**config.mk**
```make
export PLATFORM = asap7
export DESIGN_NAME = pimp_fetch_seq_flat
export DESIGN_NICKNAME = d
export VERILOG_FILES = /design/src/rtl/pimp_pkg.sv /design/src/rtl/pimp_fetch_seq_if.sv /design/src/rtl/pimp_sat_counter.sv /design/src/rtl/pimp_fetch_seq.sv /design/src/flat_wrapper.sv
export SDC_FILE = /design/constraint.sdc
export NUM_CORES = 1
export LEC_CHECK = 0
export ABC_AREA = 1
export ABC_CLOCK_PERIOD_IN_PS = 259
export BUFFER_PORTS_ARGS = -buffer_cell BUFx2_ASAP7_75t_R
export CORE_MARGIN = 3
export CORE_UTILIZATION = 23
export CORNER = BC
export CTS_BUF_LIST = BUFx8_ASAP7_75t_R BUFx16f_ASAP7_75t_R
export CTS_CLUSTER_SIZE = 25
export DETAILED_ROUTE_END_ITERATION = 6
export PLACE_DENSITY = 0.4
export SLEW_MARGIN = 20
export SYNTH_ARGS = -nofsm -noshare
export SYNTH_HDL_FRONTEND = slang
export SYNTH_SLANG_ARGS = --single-unit
export TNS_END_PERCENT = 1
```
**constraint.sdc**
```tcl
# times in ps, capacitances in fF
create_clock -name CLK -period 259 [get_ports CLK]
set_input_delay 51.8 -clock CLK [delete_from_list [all_inputs] [get_ports CLK]]
set_output_delay 51.8 -clock CLK [all_outputs]
set_load 1 [all_outputs]
```
**src/rtl/pimp_pkg.sv**
```systemverilog
// Shared PIMP core definitions: fetch sequencer states and the default widths
// used by the fetch sequencer, instruction ROM and control decoder.
package pimp_pkg;

   localparam int unsigned PIMP_PC_W  = 8;
   localparam int unsigned PIMP_OFF_W = 6;
   localparam int unsigned PIMP_CNT_W = 16;

   typedef enum logic [1:0] {
      IDLE   = 2'd0,
      LOAD   = 2'd1,
      RUN    = 2'd2,
      HALTED = 2'd3
   } fetch_state_t;

endpackage

```
**src/rtl/pimp_fetch_seq_if.sv**
```systemverilog
// Control/fetch bundle between the PIMP control decoder (master) and the
// fetch sequencer (slave).
interface pimp_fetch_seq_if #(
   parameter int unsigned PC_W  = pimp_pkg::PIMP_PC_W,
   parameter int unsigned OFF_W = pimp_pkg::PIMP_OFF_W,
   parameter int unsigned CNT_W = pimp_pkg::PIMP_CNT_W
);

   logic             Start;
   logic [PC_W-1:0]  Start_Addr;
   logic             Branch;
   logic             Zero;
   logic [OFF_W-1:0] Offset;
   logic             Halt;
   logic             Stall;
   logic [PC_W-1:0]  PC;
   logic             Running;
   logic             Done;
   logic             Timeout;
   logic [CNT_W-1:0] InstrCount;

   modport master (
      output Start, Start_Addr, Branch, Zero, Offset, Halt, Stall,
      input  PC, Running, Done, Timeout, InstrCount
   );

   modport slave (
      input  Start, Start_Addr, Branch, Zero, Offset, Halt, Stall,
      output PC, Running, Done, Timeout, InstrCount
   );

endinterface

```
**src/rtl/pimp_sat_counter.sv**
```systemverilog
// Saturating up-counter with synchronous clear; clear has priority over
// increment and the count sticks at all-ones.
module pimp_sat_counter #(
   parameter int unsigned W = 16
) (
   input  logic         clk,
   input  logic         rst_n,
   input  logic         clr,
   input  logic         inc,
   output logic [W-1:0] cnt
);

   localparam logic [W-1:0] CNT_MAX = {W{1'b1}};

   logic [W-1:0] cnt_q;
   logic [W-1:0] cnt_d;

   always_comb begin
      cnt_d = cnt_q;
      if (clr) begin
         cnt_d = '0;
      end else if (inc && (cnt_q != CNT_MAX)) begin
         cnt_d = cnt_q + W'(1);
      end
   end

   always_ff @(posedge clk or negedge rst_n) begin
      if (!rst_n) begin
         cnt_q <= '0;
      end else begin
         cnt_q <= cnt_d;
      end
   end

   assign cnt = cnt_q;

endmodule

```
**src/rtl/pimp_fetch_seq.sv**
```systemverilog
// PIMP fetch sequencer: PC, start/halt sequencing, relative branches and the
// retired-instruction counter. Optional RUN watchdog: PIMP_FETCH_WATCHDOG_EN.
module pimp_fetch_seq
   import pimp_pkg::*;
#(
   parameter int unsigned PC_W       = PIMP_PC_W,
   parameter int unsigned OFF_W      = PIMP_OFF_W,
   parameter int unsigned CNT_W      = PIMP_CNT_W,
   parameter int unsigned WDOG_LIMIT = 4096
) (
   input  logic                CLK,
   input  logic                RST_N,
   pimp_fetch_seq_if.slave     bus
);

   fetch_state_t     state_q, state_d;
   logic [PC_W-1:0]  pc_q, pc_d;
   logic             running_q, running_d;
   logic             done_q, done_d;
   logic [PC_W-1:0]  pc_inc_c;
   logic [PC_W-1:0]  pc_br_c;
   logic             halt_now_c;
   logic             wdog_fire_c;
   logic             cnt_clr_c;
   logic             cnt_inc_c;
   logic [CNT_W-1:0] instr_cnt;

   // A zero limit can never be reached by a counter that starts at zero.
   if (WDOG_LIMIT == 0) begin : g_bad_wdog_limit
      $error("pimp_fetch_seq: WDOG_LIMIT must be at least 1");
   end

   // Next-PC candidates; offset is sign-extended and all PC math wraps.
   assign pc_inc_c   = pc_q + PC_W'(1);
   assign pc_br_c    = pc_q + PC_W'($signed(bus.Offset));
   assign halt_now_c = (state_q == RUN) && !bus.Stall && bus.Halt;

`ifdef PIMP_FETCH_WATCHDOG_EN
   localparam logic [CNT_W-1:0] WDOG_LAST = CNT_W'(WDOG_LIMIT - 1);

   logic             wdog_inc_c;
   logic [CNT_W-1:0] wdog_cnt;
   logic             timeout_q, timeout_d;

   // Counts every RUN cycle, stalled or not; fires on the LIMIT-th one.
   assign wdog_inc_c  = (state_q == RUN) && !bus.Start;
   assign wdog_fire_c = wdog_inc_c && (wdog_cnt == WDOG_LAST);

   pimp_sat_counter #(.W(CNT_W)) u_wdog_cnt (
      .clk   (CLK),
      .rst_n (RST_N),
      .clr   (cnt_clr_c),
      .inc   (wdog_inc_c),
      .cnt   (wdog_cnt)
   );

   // Sticky until the next Start; a simultaneous halt suppresses it.
   always_comb begin
      timeout_d = timeout_q;
      if (bus.Start) begin
         timeout_d = 1'b0;
      end else if (wdog_fire_c && !halt_now_c) begin
         timeout_d = 1'b1;
      end
   end

   always_ff @(posedge CLK or negedge RST_N) begin
      if (!RST_N) begin
         timeout_q <= 1'b0;
      end else begin
         timeout_q <= timeout_d;
      end
   end

   assign bus.Timeout = timeout_q;
`else
   assign wdog_fire_c = 1'b0;
   assign bus.Timeout = 1'b0;
`endif

   // Start overrides everything; inside RUN, halt beats the watchdog.
   always_comb begin
      state_d   = state_q;
      pc_d      = pc_q;
      cnt_clr_c = 1'b0;
      cnt_inc_c = 1'b0;

      if (bus.Start) begin
         state_d   = LOAD;
         pc_d      = bus.Start_Addr;
         cnt_clr_c = 1'b1;
      end else begin
         unique case (state_q)
            IDLE: begin
               state_d = IDLE;
            end
            LOAD: begin
               state_d   = RUN;
               pc_d      = bus.Start_Addr;
               cnt_clr_c = 1'b1;
            end
            RUN: begin
               if (halt_now_c) begin
                  state_d   = HALTED;
                  cnt_inc_c = 1'b1;
               end else if (wdog_fire_c) begin
                  state_d = HALTED;
               end else if (!bus.Stall) begin
                  cnt_inc_c = 1'b1;
                  pc_d      = (bus.Branch && bus.Zero) ? pc_br_c : pc_inc_c;
               end
            end
            HALTED: begin
               state_d = HALTED;
            end
            default: begin
               state_d = IDLE;
            end
         endcase
      end

      running_d = (state_d == RUN);
      done_d    = (state_d == HALTED);
   end

   always_ff @(posedge CLK or negedge RST_N) begin
      if (!RST_N) begin
         state_q   <= IDLE;
         pc_q      <= '0;
         running_q <= 1'b0;
         done_q    <= 1'b0;
      end else begin
         state_q   <= state_d;
         pc_q      <= pc_d;
         running_q <= running_d;
         done_q    <= done_d;
      end
   end

   pimp_sat_counter #(.W(CNT_W)) u_instr_cnt (
      .clk   (CLK),
      .rst_n (RST_N),
      .clr   (cnt_clr_c),
      .inc   (cnt_inc_c),
      .cnt   (instr_cnt)
   );

   assign bus.PC         = pc_q;
   assign bus.Running    = running_q;
   assign bus.Done       = done_q;
   assign bus.InstrCount = instr_cnt;

endmodule
```
**src/flat_wrapper.sv**
```systemverilog
// flat-port wrapper written by rule: the top's interface ports become plain ports
module pimp_fetch_seq_flat import pimp_pkg::*;
#(
   parameter int unsigned PC_W       = PIMP_PC_W,
   parameter int unsigned OFF_W      = PIMP_OFF_W,
   parameter int unsigned CNT_W      = PIMP_CNT_W,
   parameter int unsigned WDOG_LIMIT = 4096
)
  (CLK, RST_N, bus_Start, bus_Start_Addr, bus_Branch, bus_Zero, bus_Offset, bus_Halt, bus_Stall, bus_PC, bus_Running, bus_Done, bus_Timeout, bus_InstrCount);
  pimp_fetch_seq_if #(.PC_W(PC_W), .OFF_W(OFF_W), .CNT_W(CNT_W)) bus_i ();
  input  logic CLK;
  input  logic RST_N;
  input wire logic [$bits(bus_i.Start)-1:0] bus_Start;
  input wire logic [$bits(bus_i.Start_Addr)-1:0] bus_Start_Addr;
  input wire logic [$bits(bus_i.Branch)-1:0] bus_Branch;
  input wire logic [$bits(bus_i.Zero)-1:0] bus_Zero;
  input wire logic [$bits(bus_i.Offset)-1:0] bus_Offset;
  input wire logic [$bits(bus_i.Halt)-1:0] bus_Halt;
  input wire logic [$bits(bus_i.Stall)-1:0] bus_Stall;
  output wire logic [$bits(bus_i.PC)-1:0] bus_PC;
  output wire logic [$bits(bus_i.Running)-1:0] bus_Running;
  output wire logic [$bits(bus_i.Done)-1:0] bus_Done;
  output wire logic [$bits(bus_i.Timeout)-1:0] bus_Timeout;
  output wire logic [$bits(bus_i.InstrCount)-1:0] bus_InstrCount;
  assign bus_i.Start = bus_Start;
  assign bus_i.Start_Addr = bus_Start_Addr;
  assign bus_i.Branch = bus_Branch;
  assign bus_i.Zero = bus_Zero;
  assign bus_i.Offset = bus_Offset;
  assign bus_i.Halt = bus_Halt;
  assign bus_i.Stall = bus_Stall;
  assign bus_PC = bus_i.PC;
  assign bus_Running = bus_i.Running;
  assign bus_Done = bus_i.Done;
  assign bus_Timeout = bus_i.Timeout;
  assign bus_InstrCount = bus_i.InstrCount;
  pimp_fetch_seq #(.PC_W(PC_W), .OFF_W(OFF_W), .CNT_W(CNT_W), .WDOG_LIMIT(WDOG_LIMIT)) u_core (.CLK(CLK), .RST_N(RST_N), .bus(bus_i));
endmodule
```
==> reports/qor.log, run 1 <==
INFO  floorplan      rows=45
INFO  logic_synthesis ys_seq_area_frac=0.297
INFO  logic_synthesis ys_seq_elements=28
INFO  power          ir_drop=2550uV
INFO  logic_synthesis synth_cell_type_count=31
INFO  global_routing grt_pass1_wl=1.30mm
INFO  sta            final-hold-violation-count=0
INFO  finish         area_taken_by_flip_flops_and_latches=10.6um2
INFO  sta            setup_repair_after_global_routing_missed_its_margin=false
INFO  logic_synthesis synth_top_area_share=0.297
INFO  power          power.share.sequential=0.310
INFO  placement      detailed_place_hpwl=707um
INFO  floorplan      initial_util=0.237
INFO  floorplan      die_h=18.5um
INFO  routing        vias_per_cell=5.55
INFO  global_routing number_of_global_route_vias_before_repair=2348
INFO  sta            timing.final.crit_share=0.853
INFO  sta            fin_worst_hold_slack=23.6ps
INFO  clocking       cts-buffers-inserted=3
INFO  sta            worst_slack=38.1ps
INFO  clocking       cts_num_sinks=28
INFO  power          comb_power_share=0.386
INFO  routing        detail_route.wirelength=848um
INFO  clocking       postCtsSetupRepairBufs=0
INFO  routing        initial_drc_count=50
INFO  routing        drcViolationCount=0
INFO  clocking       htreeDepth=1
INFO  worst_setup_path timing.critical_path.from=u_core.u_instr_cnt.cnt[6]
INFO  routing        via_count_of_the_routed_design=2449
INFO  sta            normalized_max_slew_margin=0.682
INFO  routing        wl_m2=347um
INFO  placement      dpl.cell_count=437
INFO  floorplan      floorplan.die_area=341um2
INFO  clocking       clock-root-buffer=BUFx8_ASAP7_75t_R
INFO  routing        ant_nets=0
INFO  sta            finalClockSkew=3.45ps
INFO  logic_synthesis yosysWarningCount=1
INFO  routing        wl_m4=86um
INFO  clocking       cts_hold_repair.buffers=0
INFO  sta            finalSetupViolCount=0
INFO  logic_synthesis async_reset_ff_frac=1.00
INFO  sta            timing.final.crit_period=221ps
INFO  global_routing track_usage=0.0301
INFO  hold_path      hp-start=bus_Start
INFO  finish         fill_cells=732
INFO  logic_synthesis post_synthesis_average_cell_area=0.129um2
INFO  hold_path      hp-class=primary input to flop
INFO  clocking       clk_pin_slew_worst_paths=16ps
INFO  logic_synthesis dominantRegCellSynth=DFFASRHQNx1_ASAP7_75t_R
INFO  finish         area_of_the_multi_input_gates=21.9um2
INFO  power          switchingPower=0.158mW
INFO  worst_setup_path cp_data_arrival_time=255ps
INFO  finish         drive_gt1_frac=0.348
INFO  power          pwr-share-clk=0.304
INFO  worst_setup_path required_time_of_the_critical_path=293ps
INFO  finish         num-nets-final=374
INFO  run            max-cap-violations=0
INFO  placement      place_ws=22.1ps
INFO  power          total_leakage_power=22.7nW
INFO  power          internal_power_contribution=0.252mW
INFO  placement      gp_routability_congestion=0.480
INFO  finish         n_antenna_cell=0
INFO  logic_synthesis gate_count_of_the_mapped_netlist=278
INFO  worst_setup_path crit_fanout=14
INFO  floorplan      core_region_area=151um2
INFO  finish         area_growth=20.1%
INFO  logic_synthesis synthesis.area=35.8um2
INFO  clocking       cts_tree=done
INFO  routing        dr_wl_m3=377um
INFO  worst_setup_path regToRegStartpoint=u_core.u_instr_cnt.cnt[6]
INFO  logic_synthesis synth.largest_area_cell=DFFASRHQNx1_ASAP7_75t_R
INFO  finish         post_layout_nonfiller_instances=441
INFO  routing        routed_wire_length_per_instance=1.92um
INFO  logic_synthesis synth.area.top_cells=DFFASRHQNx1_ASAP7_75t_R (30%), NAND2x1_ASAP7_75t_R (7.6%), OAI21x1_ASAP7_75t_R (7.5%), XOR2x2_ASAP7_75t_R (6.3%), NOR2x1_ASAP7_75t_R (5.9%)
INFO  routing        firstDrtPassIters=4
INFO  power          totalPowerFinal=0.409mW
INFO  power          power_switching_share=0.385
INFO  logic_synthesis yosys.cell_count.top_type=INVx1_ASAP7_75t_R
INFO  placement      port_buffers=46
INFO  clocking       cts-resized-gates=0
INFO  logic_synthesis synthTopCellsByCount=INVx1_ASAP7_75t_R (39), NAND2x1_ASAP7_75t_R (31), DFFASRHQNx1_ASAP7_75t_R (28)
INFO  sta            final.setup.tns=0ps
INFO  sta            slew_at_the_pin_closest_to_its_max_slew_limit=102ps
INFO  global_routing grt.overflow.total=0
INFO  power          power_density_over_cell_area=9530nW/um2
INFO  status         status=finished, final reports clean
INFO  floorplan      chipWidth=18.5um
INFO  sta            drv_slew=0
INFO  sta            fmaxAchievable=4530MHz
INFO  clocking       clockBufferDepth=2
INFO  global_routing pin_count_of_the_biggest_net_entering_global_routing=29
INFO  worst_setup_path nature_of_the_critical_path_startpoint=flop
INFO  clocking       clock_latency=38ps
INFO  worst_setup_path worst_setup_path_end_kind=flop
INFO  worst_setup_path critical_path_class=flop to flop
INFO  floorplan      pin_count=48
==> cell families after synthesis <==
kind of cell | share of synthesized area
and+or+nand+nor | 0.342
AOI/OAI and AO/OA | 0.202
xor gates and xnor gates | 0.0628
adders and majority gates | 0.00571
DFF | 0.297
other | 0.00245
buffers and inverters | 0.0877
==> power by group through the flow <==
stage | Combinational [mW] | Sequential, mW | Clock, mW
after floorplan | 0.134 | 0.129 | 0
after global placement | 0.161 | 0.130 | 0
after detailed placement | 0.161 | 0.130 | 0
after CTS | 0.161 | 0.127 | 0.130
after global routing | 0.169 | 0.128 | 0.133
final | 0.158 | 0.127 | 0.125
==> metal layers <==
metal / vias to the layer above / global-route usage / part of all wire
M4: 27 / 0.0178 / 0.10
M2: 1334 / 0.0653 / 0.41
M5: 0 / 0.0106 / 0.044
M1: 995 / - / -
M6: 0 / 0 / 0
M7: - / 0 / 0
M3: 93 / 0.0541 / 0.44
==> cell usage in the layout, fill, tap and decap left out, types with 12 or more instances in the layout <==
cell type,synthesis,routed
XOR2x2_ASAP7_75t_R,14,14
NAND2x1_ASAP7_75t_R,31,31
NOR2x1_ASAP7_75t_R,24,24
BUFx2_ASAP7_75t_R,3,46
AO21x1_ASAP7_75t_R,16,16
AOI21x1_ASAP7_75t_R,14,14
TIEHIx1_ASAP7_75t_R,1,28
INVx1_ASAP7_75t_R,39,39
DFFASRHQNx1_ASAP7_75t_R,28,28
OA21x2_ASAP7_75t_R,12,12
OAI21x1_ASAP7_75t_R,23,23
AND3x1_ASAP7_75t_R,12,12
==> final cells by class <==
cell class | instances | area share
Tap cell | 90 | 0.0611
Clock buffer | 4 | 0.0163
Multi-Input combinational cell | 194 | 0.510
Inverter | 46 | 0.0496
Timing Repair Buffer | 50 | 0.0862
Sequential cell | 28 | 0.247
Tie cell | 29 | 0.0295
==> registers in the layout (all words and copies together), names as in the netlist <==
register / count
u_core.u_instr_cnt.cnt: 16
u_core.state_q: 2
u_core.bus.PC: 8
u_core.bus.Done: 1
u_core.bus.Running: 1
==> worst max-delay path, stage by stage, from the launching register on <==
cell and delay (ps):
DFFASRHQNx1_ASAP7_75t_R 60, NOR2x2_ASAP7_75t_R 18, AND3x2_ASAP7_75t_R 18, AND2x4_ASAP7_75t_R 15, NAND2x2_ASAP7_75t_R 11, AND3x2_ASAP7_75t_R 25, NOR2x2_ASAP7_75t_R 28, NAND2x1_ASAP7_75t_R 21
OAI21x1_ASAP7_75t_R 10
==> stage by stage <==
step           utilization  instance area (um2)
4_1_cts              0.285                 43.0
3_3_place_gp         0.280                 42.3
5_1_grt              0.285                 43.0
2_1_floorplan            -                 36.9
6_report             0.285                 43.0
3_5_place_dp         0.280                 42.3
==> path summary, 6_finish.rpt <==
path | to | slack, ps | depth (start not counted)
worst min-delay path | u_core.bus.Done | 24 | 2
worst min register to register | u_core.u_instr_cnt.cnt[3] | 52 | 2
min in group asynchronous | u_core.u_instr_cnt.cnt[0] | 26 | 1
worst max register to register | u_core.u_instr_cnt.cnt[15] | 38 | 8
max in group asynchronous | u_core.u_instr_cnt.cnt[14] | 207 | 1
worst max-delay path | u_core.u_instr_cnt.cnt[15] | 38 | 8
Power figures use the tool's default switching activity.
==> run 2, diff against run 1 <==
--- a/config.mk
+++ b/config.mk
@@ -15,7 +15,7 @@
 export CTS_CLUSTER_SIZE = 25
 export DETAILED_ROUTE_END_ITERATION = 6
 export PLACE_DENSITY = 0.4
-export SLEW_MARGIN = 20
+export SLEW_MARGIN = 40
 export SYNTH_ARGS = -nofsm -noshare
 export SYNTH_HDL_FRONTEND = slang
 export SYNTH_SLANG_ARGS = --single-unit
==> constraint.sdc (replaced) <==
# times in ps, capacitances in fF
create_clock -name CLK -period 259 [get_ports CLK]
set_input_delay 38.85 -clock CLK [delete_from_list [all_inputs] [get_ports CLK]]
set_output_delay 38.85 -clock CLK [all_outputs]
set_load 1 [all_outputs]
==> reports/qor.log, run 2 (synthesis gave the netlist of run 1 again) <==
INFO  status         status=finished, final reports clean
INFO  finish         n_antenna_cell=0
INFO  floorplan      rows=45
INFO  worst_setup_path critical_path_class=flop to flop
INFO  sta            final-hold-violation-count=0
INFO  power          pwr-share-clk=0.303
INFO  floorplan      initial_util=0.237
INFO  floorplan      core_region_area=151um2
INFO  finish         num-nets-final=373
INFO  sta            finalSetupViolCount=0
INFO  worst_setup_path crit_fanout=14
INFO  power          total_leakage_power=22.6nW
INFO  worst_setup_path worst-r2r-cell-count=8
INFO  placement      detailed_place_hpwl=710um
INFO  power          switchingPower=0.157mW
INFO  global_routing grt.m3_usage=0.0551
INFO  worst_setup_path worst-r2r-setup-slack=38ps
INFO  hold_path      hold_path_depth=2
INFO  power          power_density_over_cell_area=9530nW/um2
INFO  clocking       cts_hold_repair.buffers=0
INFO  finish         design_area=42.9um2
INFO  routing        firstDrtPassIters=4
INFO  clocking       cts_tree=done
INFO  finish         area_growth=19.9%
INFO  power          ir_drop=2430uV
INFO  worst_setup_path critical-path-slowest-cell=DFFASRHQNx1_ASAP7_75t_R
INFO  power          totalPowerFinal=0.409mW
INFO  finish         drive_gt1_frac=0.346
INFO  sta            finalClockSkew=3.21ps
INFO  sta            fin_worst_hold_slack=11.3ps
INFO  worst_setup_path critPathTopFamily=simple AND/OR/NAND/NOR gates
INFO  clocking       clk_pin_slew_worst_paths=17ps
INFO  worst_setup_path critical_path.reg2reg.endpoint=u_core.u_instr_cnt.cnt[15]
INFO  worst_setup_path nature_of_the_critical_path_startpoint=flop
INFO  power          comb_power_share=0.387
INFO  sta            timing.final.crit_share=0.854
INFO  worst_setup_path required_time_of_the_critical_path=291ps
INFO  power          power.share.sequential=0.310
INFO  sta            worst_slack=37.9ps
INFO  worst_setup_path crit_buf_inv=0
INFO  finish         final_cell_mix=BUFx2_ASAP7_75t_R (46), INVx1_ASAP7_75t_R (39), NAND2x1_ASAP7_75t_R (31)
INFO  clocking       postCtsSetupRepairBufs=0
INFO  run            max-cap-violations=0
INFO  global_routing global_route_m2_utilization=0.0651
INFO  power          internal_power_contribution=0.252mW
INFO  global_routing grt_pass1_wl=1.30mm
INFO  sta            drv_slew=0
INFO  sta            fmaxAchievable=4520MHz
INFO  floorplan      pin_count=48
INFO  power          power_switching_share=0.384
INFO  global_routing grt_util_m4=0.0148
INFO  global_routing grt.overflow.total=0
INFO  clocking       cts-resized-gates=0
INFO  placement      gp_routability_congestion=0.494
INFO  finish         fill_cells=743
INFO  hold_path      whs_endpoint=u_core.bus.Done
INFO  clocking       clock-root-buffer=BUFx8_ASAP7_75t_R
INFO  clocking       clock_latency=37ps
INFO  routing        drcViolationCount=0
INFO  finish         layout.cells.most_common=BUFx2_ASAP7_75t_R
INFO  sta            normalized_max_slew_margin=0.693
INFO  worst_setup_path cp_slowest_stage_delay=60ps
INFO  worst_setup_path crit_chain=NOR2x2 -> AND3x2 -> AND2x4 -> NAND2x2 -> AND3x2 -> NOR2x2 -> NAND2x1 -> OAI21x1
INFO  clocking       cts-buffers-inserted=3
INFO  routing        ant_nets=0
INFO  floorplan      die_h=18.5um
INFO  routing        detail_route.wirelength=848um
INFO  worst_setup_path worst_setup_path_end_kind=flop
INFO  routing        initial_drc_count=26
INFO  global_routing grt-busiest-layer=M2
INFO  sta            setup_repair_after_global_routing_missed_its_margin=false
INFO  clocking       clockBufferDepth=2
INFO  hold_path      hp-start=bus_Start
INFO  sta            slew_at_the_pin_closest_to_its_max_slew_limit=98.1ps
INFO  clocking       htreeDepth=1
INFO  clocking       cts_num_sinks=28
INFO  routing        routed_wire_length_per_instance=1.93um
INFO  worst_setup_path regToRegStartpoint=u_core.u_instr_cnt.cnt[6]
INFO  hold_path      hp-class=primary input to flop
INFO  global_routing track_usage=0.0298
INFO  worst_setup_path cp_data_arrival_time=254ps
INFO  global_routing pin_count_of_the_biggest_net_entering_global_routing=29
INFO  finish         largest_register_ff_count=16
INFO  placement      place_ws=37.1ps
INFO  floorplan      chipWidth=18.5um
INFO  floorplan      floorplan.die_area=341um2
INFO  global_routing number_of_global_route_vias_before_repair=2384
INFO  routing        vias_per_cell=5.52
INFO  sta            final.setup.tns=0ps
INFO  placement      port_buffers=46
INFO  routing        via_count_of_the_routed_design=2428
INFO  worst_setup_path critical_path_depth=8
INFO  sta            timing.final.crit_period=221ps
INFO  placement      dpl-instance-area=42.2um2
run 2: changes by cell type in the layout (fill, tap and decap cells not counted):
cell	previous run	this run
BUFx3_ASAP7_75t_R	4	3
run 2: final cells by class:
cell class,instances,area (um2),area share
Timing Repair Buffer,49,3.62,0.0844
Tie cell,29,1.27,0.0296
Tap cell,90,2.62,0.0612
Sequential cell,28,10.6,0.248
Multi-Input combinational cell,194,21.9,0.511
Clock buffer,4,0.700,0.0163
Inverter,46,2.13,0.0497
run 2: worst register-to-register path, stage by stage, from the launching register on:
cell and delay [ps]:
DFFASRHQNx1_ASAP7_75t_R 60, NOR2x2_ASAP7_75t_R 18, AND3x2_ASAP7_75t_R 18, AND2x4_ASAP7_75t_R 16
NAND2x2_ASAP7_75t_R 11, AND3x2_ASAP7_75t_R 26, NOR2x2_ASAP7_75t_R 29, NAND2x1_ASAP7_75t_R 28
OAI21x1_ASAP7_75t_R 10
run 2: worst max-delay path by stage:
stage / startpoint / end
CTS: u_core.u_instr_cnt.cnt[6] / u_core.u_instr_cnt.cnt[15]
floorplan: bus_Branch / u_core.bus.PC[2]
global route: u_core.u_instr_cnt.cnt[6] / u_core.u_instr_cnt.cnt[10]
detailed placement: bus_Branch / u_core.bus.PC[2]
finish: u_core.u_instr_cnt.cnt[6] / u_core.u_instr_cnt.cnt[15]
global placement: bus_Branch / u_core.bus.PC[1]
run 2: power by group through the flow:
stage               combinational (mW)  clock (mW)  sequential (mW)
global route                     0.168       0.132            0.128
global placement                 0.161           0            0.130
floorplan                        0.134           0            0.129
CTS                              0.161       0.129            0.127
finish                           0.158       0.124            0.127
detailed placement               0.160           0            0.130
run 2: stage by stage:
stage	std cells	utilization
finish	440	0.284
floorplan	305	-
detailed placement	436	0.279
CTS	440	0.284
global route	440	0.284
global placement	436	0.279
run 2: layer usage:
metal  part of all wire  vias up  wire length [um]
M1                    -      993                 -
M2                 0.42     1333               356
M3                 0.45       77               378
M4                0.088       23                75
M5                0.045        2                38
M6                    0        0                 0
M7                    0        -                 0
